[config.mk]
export PLATFORM = ihp-sg13g2
export DESIGN_NAME = count_stream_decoder
export DESIGN_NICKNAME = d
export VERILOG_FILES = /design/src/rtl/count_stream_decoder.sv
export SDC_FILE = /design/constraint.sdc
export NUM_CORES = 1
export LEC_CHECK = 0
export ABC_AREA = 1
export BUFFER_PORTS_ARGS = -buffer_cell sg13g2_buf_4
export CAP_MARGIN = 20
export CORE_UTILIZATION = 44
export DETAILED_ROUTE_END_ITERATION = 7
export PLACE_DENSITY_LB_ADDON = 0.08
export SYNTH_ARGS = -nofsm -noshare
export SYNTH_HDL_FRONTEND = slang
export SYNTH_SLANG_ARGS = --single-unit
[constraint.sdc]
create_clock -name clk -period 2.85 [get_ports clk]
set_clock_uncertainty 0.05 [all_clocks]
set_input_delay 0.855 -clock clk [delete_from_list [all_inputs] [get_ports clk]]
set_output_delay 0.855 -clock clk [all_outputs]
set_load 0.01 [all_outputs]
[src/rtl/count_stream_decoder.sv]
// Observer for an up/down counter's output bus: classifies each sampled value against
// the previous one (step up/down, hold, jump), tracks direction lock and counts events.
module count_stream_decoder #(
  parameter int WIDTH     = 8,
  parameter int CNT_WIDTH = 8
) (
  input  logic                 clk,
  input  logic                 reset,
  input  logic                 sample_en,
  input  logic [WIDTH-1:0]     count,
  output logic                 step_up,
  output logic                 step_down,
  output logic                 hold,
  output logic                 jump,
  output logic [WIDTH-1:0]     jump_value,
  output logic                 wrap,
  output logic                 dir,
  output logic                 locked,
  output logic [CNT_WIDTH-1:0] dir_chg_cnt,
  output logic [CNT_WIDTH-1:0] jump_cnt
);

  typedef enum logic [1:0] {EMPTY, ACQ, UP, DOWN} state_t;

  localparam logic [WIDTH-1:0]     ONE      = WIDTH'(1);
  localparam logic [WIDTH-1:0]     ALL_ONES = '1;
  localparam logic [CNT_WIDTH-1:0] CNT_MAX  = '1;
  localparam logic [CNT_WIDTH-1:0] CNT_ONE  = CNT_WIDTH'(1);

  state_t           state;
  logic [WIDTH-1:0] prev;
  logic [WIDTH-1:0] delta;
  logic             is_hold;
  logic             is_up;
  logic             is_down;
  logic             is_jump;

  // With WIDTH=1 a delta of 1 is also all-ones; step_up takes priority.
  always_comb begin
    delta   = count - prev;
    is_hold = (delta == '0);
    is_up   = (delta == ONE);
    is_down = !is_up && (delta == ALL_ONES);
    is_jump = !is_hold && !is_up && !is_down;
  end

  // NOTE: sequential state uses non-blocking assignments so every register samples
  // pre-edge values; mixing in blocking assignments would create ordering races.
  always_ff @(posedge clk or negedge reset) begin
    if (!reset) begin
      state       <= EMPTY;
      prev        <= '0;
      step_up     <= 1'b0;
      step_down   <= 1'b0;
      hold        <= 1'b0;
      jump        <= 1'b0;
      wrap        <= 1'b0;
      jump_value  <= '0;
      dir         <= 1'b0;
      locked      <= 1'b0;
      dir_chg_cnt <= '0;
      jump_cnt    <= '0;
    end else begin
      // Pulses default low so they last exactly one cycle.
      step_up   <= 1'b0;
      step_down <= 1'b0;
      hold      <= 1'b0;
      jump      <= 1'b0;
      wrap      <= 1'b0;
      if (sample_en) begin
        prev <= count;
        if (state == EMPTY) begin
          state <= ACQ;
        end else begin
          step_up   <= is_up;
          step_down <= is_down;
          hold      <= is_hold;
          jump      <= is_jump;
          wrap      <= (is_up && prev == ALL_ONES) || (is_down && prev == '0);
          if (is_jump) begin
            jump_value <= count;
            if (jump_cnt != CNT_MAX) jump_cnt <= jump_cnt + CNT_ONE;
            state  <= ACQ;
            locked <= 1'b0;
          end else if (is_up) begin
            if (state == DOWN && dir_chg_cnt != CNT_MAX) dir_chg_cnt <= dir_chg_cnt + CNT_ONE;
            state  <= UP;
            locked <= 1'b1;
            dir    <= 1'b1;
          end else if (is_down) begin
            if (state == UP && dir_chg_cnt != CNT_MAX) dir_chg_cnt <= dir_chg_cnt + CNT_ONE;
            state  <= DOWN;
            locked <= 1'b1;
            dir    <= 1'b0;
          end
        end
      end
    end
  end

endmodule

### After elaboration in Yosys (flattened, before gate mapping)

Index checks and enable logic that the tools add are counted.
W data, S select, Z words.

| word-level totals | value |
|---|---|
| bits in registers | 41 |
| input bits | 11 |
| output and inout bits | 31 |
| logic and storage cells | 72 |

| cells by class | value |
|---|---|
| $add $sub $neg | 3 |
| equality and inequality tests | 8 |
| muxes and demuxes | 23 |
| bitwise operators | 2 |
| reduce and logical (&&, ||, !) cells | 24 |

Operators with widths:

| operator | count |
|---|---|
| $mux W8 | 4 |
| $add A8 B1 Y8 const B | 2 |
| $eq A8 B8 Y1 const B | 2 |
| $logic_not A8 Y1 | 2 |
| $ne A8 B8 Y1 const B | 2 |
| $mux W1 | 15 |
| $eq A8 B1 Y1 const B | 1 |
| $mux W2 | 4 |
| $reduce_and A4 Y1 | 2 |
| $sub A8 B8 Y8 | 1 |
| $logic_and A1 B1 Y1 | 7 |
| $reduce_and A3 Y1 | 2 |
| $reduce_and A6 Y1 | 1 |
| $eq A2 B2 Y1 const B | 2 |
| $reduce_bool A2 Y1 | 2 |
| $reduce_bool A4 Y1 | 1 |
| $logic_not A1 Y1 | 3 |
| $reduce_bool A3 Y1 | 1 |
| $logic_not A2 Y1 | 1 |
| $ne A2 B1 Y1 const B | 1 |
| $not A1 Y1 | 2 |
| $reduce_and A2 Y1 | 1 |
| $logic_or A1 B1 Y1 | 1 |

### Longest topological paths before layout

Gate-level depths: netlist of run 1.

| depth | value |
|---|---|
| depth after elaboration | 8 |
| gate-level depth with buffers | 21 |

### Worst setup path after synthesis of run 1

Ideal clock, no wire load.

| path | value |
|---|---|
| kind | in2reg |
| start | in count[0] |
| end | reg jump_cnt[5] |
| data arrival time | 2170 ps |
| required time | 2682 ps |
| setup slack | 512 ps |
| cell stages on the path | 19 |
| path through | nor2_2 > o21ai_1 > nand2_1 > nand2_2 > nand2_2 > nand2_2 > nand2_2 > nand2_2 > nand2_2 > nand3_1 > nand3_1 > nand2_2 > nand2_2 > nor2b_2 > inv_1 > nor2_2 > buf_8 > nand3_1 > nand2_1 |

| between the ends | value |
|---|---|
| word-level cells in the longest chain between the ends | 7 |

Ends and longest elaborated chain:

| what | RTL line | source |
|---|---|---|
| start, declared | 10 | `input logic [WIDTH-1:0] count,` |
| $sub A8 B8 Y8 * | 40 | `delta = count - prev;` |
| $eq A8 B1 Y1 | 42 | `is_up = (delta == ONE);` |
| $logic_not A1 Y1 | 43, 44 |  |
| $logic_and A1 B1 Y1 | 43 | `is_down = !is_up && (delta == ALL_ONES);` |
| $logic_not A1 Y1 | 44 | `is_jump = !is_hold && !is_up && !is_down;` |
| $logic_and A1 B1 Y1 * | 44 |  |
| $reduce_and A4 Y1 (no source line) * | n/a |  |
| end signal, assigned | 82 | `if (jump_cnt != CNT_MAX) jump_cnt <= jump_cnt + CNT_ONE;` |
| end, declared | 20 | `output logic [CNT_WIDTH-1:0] jump_cnt` |

Mark *: on every way between the ends. The rest lies on a longest branch, timed or not.
A chain may end at the register's enable or synchronous reset.

### Worst setup path in the final report of run 1

| path | value |
|---|---|
| start | in count[0] |
| end | reg jump_cnt[1] |

The elaborated chain is that of the path after synthesis.

==> key figures, run 1 <==
Finish
  • Non-filler cells, final: between 300 and 400
  • Fraction of layout cells with a size suffix above 1: between 20% and 30%
  • Layout Cell Area excl Fill: between 4000 and 5000 um2
  • Final net count: roughly 350
  • Multi-input logic area: between 1500 and 2000 um2
  • Antenna Cells: 0
  • Syn-to-layout area delta: 19.4%
  • Storage element area: between 2000 and 2500 um2
  • # fillers: approximately 520

STA
  • Max-fanout violation count: 0
  • RSZ-0062 raised after global routing: no
  • Final hold vios: 0
  • Min cycle time layout: between 2 and 2.5 ns
  • # setup viols final: 0
  • Worst Tran Pin Value: ~0.26 ns
  • Worst hold slack: about 0.25 ns
  • Max Freq: approximately 410 MHz
  • Slew margin rel.: between 80 and 90%
  • Final TNS setup: 0 ns
  • Final count of pins violating max slew: 0
  • Post-route clock period utilization: a little under nine tenths

Power and ir drop
  • Pwr Density: roughly 290 nW/um2
  • Lkg Pwr: just under 0.3 uW
  • VDD IR max: between 4 and 5 mV

Yosys
  • Yosys top cell area share: between 40% and 50%
  • Top-count cell post-synth: nand2_1
  • Synthesis Warnings: 1
  • Synthesis-stage register bit count: 41
  • Mapped Area: 4100 um2
  • Synth unique cells: 23
  • Avg Cell Area, Syn: roughly 15 um2
  • Top post-synthesis cells by area: dfrbpq_1, nand2_1, xnor2_1, nand3_1, o21ai_1
  • Top post-synthesis cells by count: nand2_1, dfrbpq_1, inv_1
  • Cell count after synthesis: 274
  • Post-synthesis sequential area ratio: between 40 and 50%
  • Top_reg_cell synth: dfrbpq_1
  • Synthesized net count: between 200 and 300
  • Post-synth top area cell: dfrbpq_1

Critical path
  • Crit end category: flip-flop
  • Crit path DAT: about 2.5 ns
  • Critical path required time: slightly below 3 ns
  • Nature of the critical path startpoint: input pin
  • Critical path class: input pin to flip-flop
  • Worst Path Max Fanout: 7
  • R2R depth: 22

Route
  • DR vias: approximately 1800
  • Wire per inst: slightly above 20 um
  • DRT Wirelength: approximately 7.0 mm
  • Final ANT Viol Nets: 0
  • Metal4 WL: around 48 um
  • Residual DRC: 0
  • WL Metal3: 3.18 mm
  • WL Metal2: roughly 3.8 mm
  • DRT Pass-1 Iters: 4
  • Via density: ~5.4
  • Iter 0 DRT Violations: 74

Global route
  • First-pass GRT wire length: ~12 mm
  • Total global routing overflow: 0
  • Initial antenna violation count: 0
  • Largest net degree at the start of global routing: 9
  • GRT Total Usage: around 6%
  • Vias in the first global route: roughly 1900

Placed design
  • Total placed cells including tap cells: roughly 320
  • DP Wirelength: 5.53 mm
  • Placed inst area: around 4700 um2
  • IO buf count: just over 40
  • Routability cong.: between 0.4 and 0.5

CTS
  • CTS sink cnt: slightly above 40
  • CTS Buf Count: 9
  • Clock transition at path regs: 0.05 ns
  • Post-CTS Hold Fix Bufs: 0
  • Setup Buffers After CTS: 0
  • Clk Latency, worst-skew pair: 0.23 ns
  • Clock Tree Buf Depth: 2
  • Post-CTS Resized: 0
  • TritonCTS clock tree: done
  • Max H-tree Level: 3
  • CTS Root Cell: buf_4

Floorplan
  • Total die area: approximately 17000 um2
  • Initial Util: 45.2%
  • Taps Inserted: 0
  • Core area: around 9000 um2
  • Top Ports: between 40 and 50
  • Row count: 25
  • Die Span Y: 131 um
  • Die X-Extent: around 130 um

Worst hold path
  • HP Class: flip-flop to flip-flop
  • Hold path depth: 2

Job
  • Max-cap violations: 0

Status
  • Status: finished clean
## metrics by stage
stage	utilization (%)	total power [uW]	worst slack, ns
detailed placement	52.1	1170	0.181
global route	53.9	1490	0.233
floorplan	-	1050	0.512
finish	53.9	1420	0.412
CTS	53.9	1430	0.436
global placement	52.1	1160	0.210
## cells by family (layout without fill, tap and decap cells)
logic type	after synthesis	count (layout)	synth area share [%]
compound gates	23	23	5.49
simple gates	152	152	31.4
xor+xnor	24	24	8.50
buf+inv	34	99	5.58
flops	41	41	49.0
## flip-flops by register name, indices dropped and copies added (netlist names)
signal and cells:
locked 1, state 2, jump_value 8, hold 1, wrap 1, dir_chg_cnt 8, jump_cnt 8, jump 1
prev 8, step_up 1, dir 1, step_down 1
## worst max-delay path, cell delays in order
cell and delay, ns:
buf_4 0.08, nor2_2 0.04, o21ai_1 0.13, nand2_1 0.09, nand2_2 0.05, nand2_2 0.05
nand2_2 0.04, nand2_2 0.05, nand2_2 0.04, nand2_2 0.06, nand2_1 0.04, nand2b_1 0.08
nand2_1 0.09, nand2b_1 0.09, nor3_1 0.20, nor2b_2 0.08, inv_1 0.05, nor2_2 0.06
buf_1 0.12, nand2_2 0.10, nand2_1 0.08, nand2_1 0.04
## path summary, 6_finish.rpt
path                          start     endpoint  slack, ns
hold reg to reg            state[1]     state[1]       0.25
max in group asynchronous     reset    step_down       1.47
hold / removal             state[1]     state[1]       0.25
setup reg to reg            prev[0]  jump_cnt[1]       0.82
min in group asynchronous     reset  jump_cnt[4]       0.78
setup / recovery           count[0]  jump_cnt[1]       0.41
## final cells by class
cell class                 instances  area share [%]
timing repair buffer              53            14.1
clock inverter                     7           0.779
inverter                          30            3.41
multi-input combinational        199            38.0
clock buffer                       9            2.67
sequential                        41            41.0
## power by group
group	total (uW)	switching (uW)	internal [uW]
clock	266	142	123
sequential	895	36.0	859
combinational	257	128	129
total	1420	306	1110
## layout by cell type, fill, tap and decap left out, types with 2 or more instances in the layout
master    instances
a21o_1            3
buf_1            11
buf_4            51
dfrbpq_1         41
inv_1            35
inv_2             2
nand2_1          77
nand2_2          14
nand2b_1          6
nand3_1          24
nand4_1           4
nor2_1            6
nor2_2            3
nor2b_1           8
nor3_1            3
nor4_1            5
o21ai_1          18
xnor2_1          18
xor2_1            6
## routing by layer
metal / GRT usage (%) / share of wire [%] / up-vias
Metal5: 0 / 0 / -
Metal4: 0 / 0.68 / 0
Metal3: 10.0 / 45 / 6
Metal2: 14.9 / 54 / 778
Metal1: - / - / 1034
Power figures use the tool's default switching activity.
==> inputs of run 2 (changes only) <==
BUFFER_PORTS_ARGS = default   (was -buffer_cell sg13g2_buf_4)
DONT_BUFFER_PORTS = 1   (was default)
==> key figures, run 2 (synthesis gave the netlist of run 1 again) <==
Floorplan
  • Core area: 9070 um2
  • Top Ports: 42
  • Total die area: ~17000 um2
  • Die X-Extent: ~130 um
  • Row count: 25
  • Taps Inserted: 0
  • Initial Util: between 40% and 50%
  • Die Span Y: between 100 and 150 um

Global route
  • Global route hottest layer: Metal2
  • Grt Metal3 use: under 10%
  • Largest net degree at the start of global routing: 42
  • Total global routing overflow: 0
  • Initial antenna violation count: 0
  • Vias in the first global route: 1745
  • GR Util Metal2: between 10% and 20%
  • GRT Total Usage: under 10%
  • First-pass GRT wire length: approximately 11 mm
  • Metal4 usage: 0%

Power and ir drop
  • Power share of the combinational group: 11.9%
  • Lkg Pwr: 0.310 uW
  • Pwr Density: ~310 nW/um2
  • Clock power frac: about a fifth
  • Sequential power share: ~69%
  • Sw Pwr: 275 uW
  • Switching Share: between 20 and 25%
  • VDD IR max: between 3 and 4 mV
  • Power Internal: ~1100 uW

CTS
  • CTS Root Cell: buf_4
  • Post-CTS Resized: 0
  • Setup Buffers After CTS: 0
  • Clk Latency, worst-skew pair: between 0.2 and 0.25 ns
  • CTS Buf Count: 9
  • CTS sink cnt: just over 40
  • Post-CTS Hold Fix Bufs: 0
  • Clock transition at path regs: about 0.040 ns
  • Clock Tree Buf Depth: 2
  • TritonCTS clock tree: done
  • Max H-tree Level: 3

Route
  • DR vias: 1644
  • Wire per inst: 22.4 um
  • DRT Pass-1 Iters: 4
  • DRT Wirelength: ~6.5 mm
  • Residual DRC: 0
  • Via density: 5.65
  • Iter 0 DRT Violations: 79
  • Final ANT Viol Nets: 0

STA
  • Final TNS setup: 0 ns
  • Max-fanout violation count: 0
  • Max Freq: 428 MHz
  • Final hold vios: 0
  • # setup viols final: 0
  • Min cycle time layout: roughly 2.3 ns
  • Slew margin rel.: about nine tenths
  • Worst Tran Pin Value: 0.241 ns
  • RSZ-0062 raised after global routing: no
  • Post-route clock period utilization: approximately four fifths
  • Final count of pins violating max slew: 0

Critical path
  • Worst setup path endpoint: jump_value[3]
  • Crit path DAT: about 2.4 ns
  • Reg-to-reg slack, setup: roughly 0.85 ns
  • Critical path class: input pin to flip-flop
  • CP Launch Point: count[0]
  • Critical path required time: slightly below 3 ns
  • Worst R2R Start: prev[0]
  • Worst Path Max Fanout: 8
  • R2R depth: 20
  • Critical R2R Capture: jump_value[3]
  • Crit end category: flip-flop
  • Nature of the critical path startpoint: input pin

Placed design
  • DP Wirelength: between 4 and 5 mm
  • Routability cong.: just under 0.5
  • IO buf count: 0
  • Placed inst area: between 4000 and 5000 um2

Worst hold path
  • HP Class: flip-flop to flip-flop

Finish
  • Most common cell after layout, fill and taps aside: nand2_1
  • Fraction of layout cells with a size suffix above 1: approximately a tenth
  • Layout Cell Area excl Fill: 4240 um2
  • Final net count: approximately 300
  • Commonest cells after routing, fill and taps aside: nand2_1, dfrbpq_1, inv_1
  • Syn-to-layout area delta: 3.50%
  • Antenna Cells: 0
  • # fillers: between 500 and 600

Job
  • Max-cap violations: 0

Status
  • Status: finished clean
==> run 2: cell count changes in the layout (fill, tap and decap cells not counted) <==
cell   previous run  this run
buf_4            51         9
buf_1            11         5
==> run 2: cell type report <==
cell class / count / area, um2 / area share [%]
Clock buffer: 9 / 131 / 3.08
Clock inverter: 7 / 38.1 / 0.899
Inverter: 30 / 167 / 3.94
Multi-Input combinational cell: 199 / 1860 / 43.9
Sequential cell: 41 / 2010 / 47.4
Timing Repair Buffer: 5 / 36.3 / 0.856
==> run 2: worst max-delay path: stages <==
cell     delay [ns]
nor2_2         0.06
o21ai_1        0.10
nand2_1        0.06
nand2_2        0.06
nand2_2        0.04
nand2_2        0.06
nand2_2        0.04
nand2_2        0.06
nand2_2        0.05
nand3_1        0.14
nand3_1        0.08
nand2_2        0.09
nand2_2        0.05
nor2b_2        0.12
inv_1          0.05
nor2_2         0.16
buf_1          0.19
nand2_1        0.08
o21ai_1        0.05
==> run 2: metal layers <==
metal | part of all wire (%) | wire length (um)
Metal2 | 51 | 3320
Metal3 | 48 | 3130
Metal4 | 1.2 | 79
Metal5 | 0 | 0
==> run 2: worst min-delay path by stage <==
stage               cells after the start        to     start
floorplan                               2  state[0]  state[0]
global placement                        2  state[1]  state[1]
detailed placement                      2  state[1]  state[1]
CTS                                     2  state[1]  state[1]
global route                            2  state[0]  state[0]
finish                                  2  state[1]  state[1]
==> run 2: stage by stage <==
step                      setup WS [ns]  util, %  power (uW)  hold WS [ns]  instances
after floorplan                   0.512        -        1050         0.226        274
after global placement            0.330     44.9        1080         0.243        275
after detailed placement          0.281     44.9        1080         0.249        275
after CTS                         0.514     46.7        1350         0.262        291
after global routing              0.336     46.7        1390         0.281        291
final                             0.516     46.7        1330         0.253        291
==> run 2: power groups by stage <==
stage	clock network (uW)	logic, uW	registers [uW]
6_report	259	158	912
4_1_cts	271	159	916
3_5_place_dp	0	159	926
3_3_place_gp	0	157	925
2_1_floorplan	0	143	909
5_1_grt	294	180	921
==> inputs of run 3 (changes only) <==
clock period = 2.15 ns   (was 2.85 ns; I/O delays follow)
==> key figures, run 3 (synthesis gave the netlist of run 1 again) <==
CTS
  • CTS Buf Count: 9
  • Clock transition at path regs: approximately 0.040 ns
  • Clock Tree Buf Depth: 2
  • Max H-tree Level: 3
  • Setup Buffers After CTS: 0
  • TritonCTS clock tree: done
  • Post-CTS Hold Fix Bufs: 0
  • CTS Root Cell: buf_4
  • Clk Latency, worst-skew pair: 0.23 ns
  • CTS sink cnt: 41
  • Post-CTS Resized: 0

Power and ir drop
  • Lkg Pwr: 0.302 uW
  • Pwr Density: about 400 nW/um2
  • Pwr Total: ~1800 uW
  • VDD IR max: between 3 and 4 mV

STA
  • Slew margin rel.: between 90% and 100%
  • RSZ-0062 raised after global routing: no
  • Min cycle time layout: 1.95 ns
  • Max Freq: approximately 500 MHz
  • Worst hold slack: 0.252 ns
  • # setup viols final: 0
  • Final count of pins violating max slew: 0
  • Post-route clock period utilization: 90.5%
  • Final hold vios: 0
  • Worst Tran Pin Value: a little over 0.2 ns
  • Max-fanout violation count: 0

Route
  • Final ANT Viol Nets: 0
  • Via density: between 5 and 6
  • DRT Pass-1 Iters: 4
  • DRT Wirelength: about 6.6 mm
  • Iter 0 DRT Violations: between 60 and 70
  • DR vias: 1754
  • Wire per inst: 21.0 um
  • Residual DRC: 0

Global route
  • First-pass GRT wire length: roughly 11 mm
  • Vias in the first global route: 1851
  • Largest net degree at the start of global routing: 42
  • Total global routing overflow: 0
  • Initial antenna violation count: 0
  • GRT Total Usage: between 5 and 6%

Critical path
  • Critical path required time: between 2 and 2.5 ns
  • Cell repeated most along the worst path: nand2_2
  • Crit-path leading delay family: simple AND/OR/NAND/NOR gates
  • Worst Path Max Fanout: 8
  • Critical path class: input pin to flip-flop
  • R2R depth: 21
  • Largest stage delay on the critical path: about 0.17 ns
  • Crit path DAT: slightly below 2 ns
  • Critical R2R Capture: jump_value[5]
  • Reg-to-reg slack, setup: 0.34 ns
  • Nature of the critical path startpoint: input pin
  • Crit-path cells: nor2_2 > o21ai_1 > nand2_1 > nand2_2 > nand2_2 > nand2_2 > nand2_2 > nand2_2 > nand2_2 > nand2_1 > nand2b_1 > nand2_1 > nand2b_1 > nor3_1 > nor2b_2 > inv_1 > nor2_2 > buf_8 > buf_8 > o21ai_1
  • Critical path buffers and inverters: 3
  • Worst R2R Start: prev[0]
  • Crit end category: flip-flop
  • Slowest cell on crit path: nor3_1

Finish
  • Commonest cells after routing, fill and taps aside: nand2_1, dfrbpq_1, inv_1
  • Layout Cell Area excl Fill: approximately 4500 um2
  • Most common cell after layout, fill and taps aside: nand2_1
  • Post-layout util: slightly below 50%
  • Final net count: roughly 320
  • Syn-to-layout area delta: 9.08%
  • # fillers: 559
  • Antenna Cells: 0
  • Fraction of layout cells with a size suffix above 1: between 10% and 20%
  • Non-filler cells, final: roughly 310

Floorplan
  • Taps Inserted: 0
  • Total die area: approximately 17000 um2
  • Row count: 25
  • Core area: just over 9000 um2
  • Top Ports: 42
  • Die Span Y: between 100 and 150 um
  • Die X-Extent: 131 um
  • Initial Util: 45.2%

Placed design
  • DP Wirelength: between 4 and 5 mm
  • Placed inst area: 4300 um2
  • IO buf count: 0
  • Total placed cells including tap cells: a little under 300
  • Routability cong.: roughly 0.48

Worst hold path
  • HP Class: flip-flop to flip-flop
  • Hold path start: state[1]
  • Hold path depth: 2
  • WHS Endpoint: state[1]

Status
  • Status: finished clean

Job
  • Max-cap violations: 0
## run 3: cell types whose count changed in the layout (fill, tap and decap cells not counted), sizes merged
cell  previous run  this run
buf             14        36
## run 3: layout make-up
class | instances | area, um2 | share of cell area (%)
sequential | 41 | 2010 | 44.9
multi-input combinational | 199 | 1860 | 41.6
timing repair buffer | 27 | 265 | 5.93
inverter | 30 | 167 | 3.74
clock buffer | 9 | 131 | 2.92
clock inverter | 7 | 38.1 | 0.853
## run 3: report_power, final
group / total (uW) / internal (uW) / switching [uW]
sequential: 1210 / 1140 / 68.8
combinational: 230 / 110 / 120
clock: 347 / 164 / 183
total: 1780 / 1410 / 372
## run 3: how the worst max path moves through the flow
stage	startpoint	to	cells after the start
after floorplan	count[0]	jump_cnt[5]	19
after global placement	count[0]	jump_cnt[3]	19
after detailed placement	count[0]	jump_cnt[3]	21
after CTS	count[0]	jump_cnt[3]	21
after global routing	count[0]	jump_value[0]	20
final	count[0]	jump_value[5]	20
## run 3: per-layer routing
metal   routed length [um]  vias to the layer above  global-route usage [%]
Metal1                   -                      981                       -
Metal2                3430                      756                    13.4
Metal3                3090                       17                    9.79
Metal4                  64                        0                       0
Metal5                   0                        -                       0
## run 3: worst reg2reg max path: cells and delay by family (launching register included)
kind / cells / stage delay (ns)
simple gates: 15 / 0.97
flops: 1 / 0.21
compound gates: 2 / 0.20
buf+inv: 4 / 0.26
## run 3: stage by stage
| step | TNS [ns] | setup slack [ns] |
|---|---|---|
| after floorplan | 0 | 0.0220 |
| after global placement | -0.0611 | -0.0169 |
| after detailed placement | -0.407 | -0.0418 |
| after CTS | 0 | 0.206 |
| after global routing | 0 | 0.0291 |
| final | 0 | 0.204 |
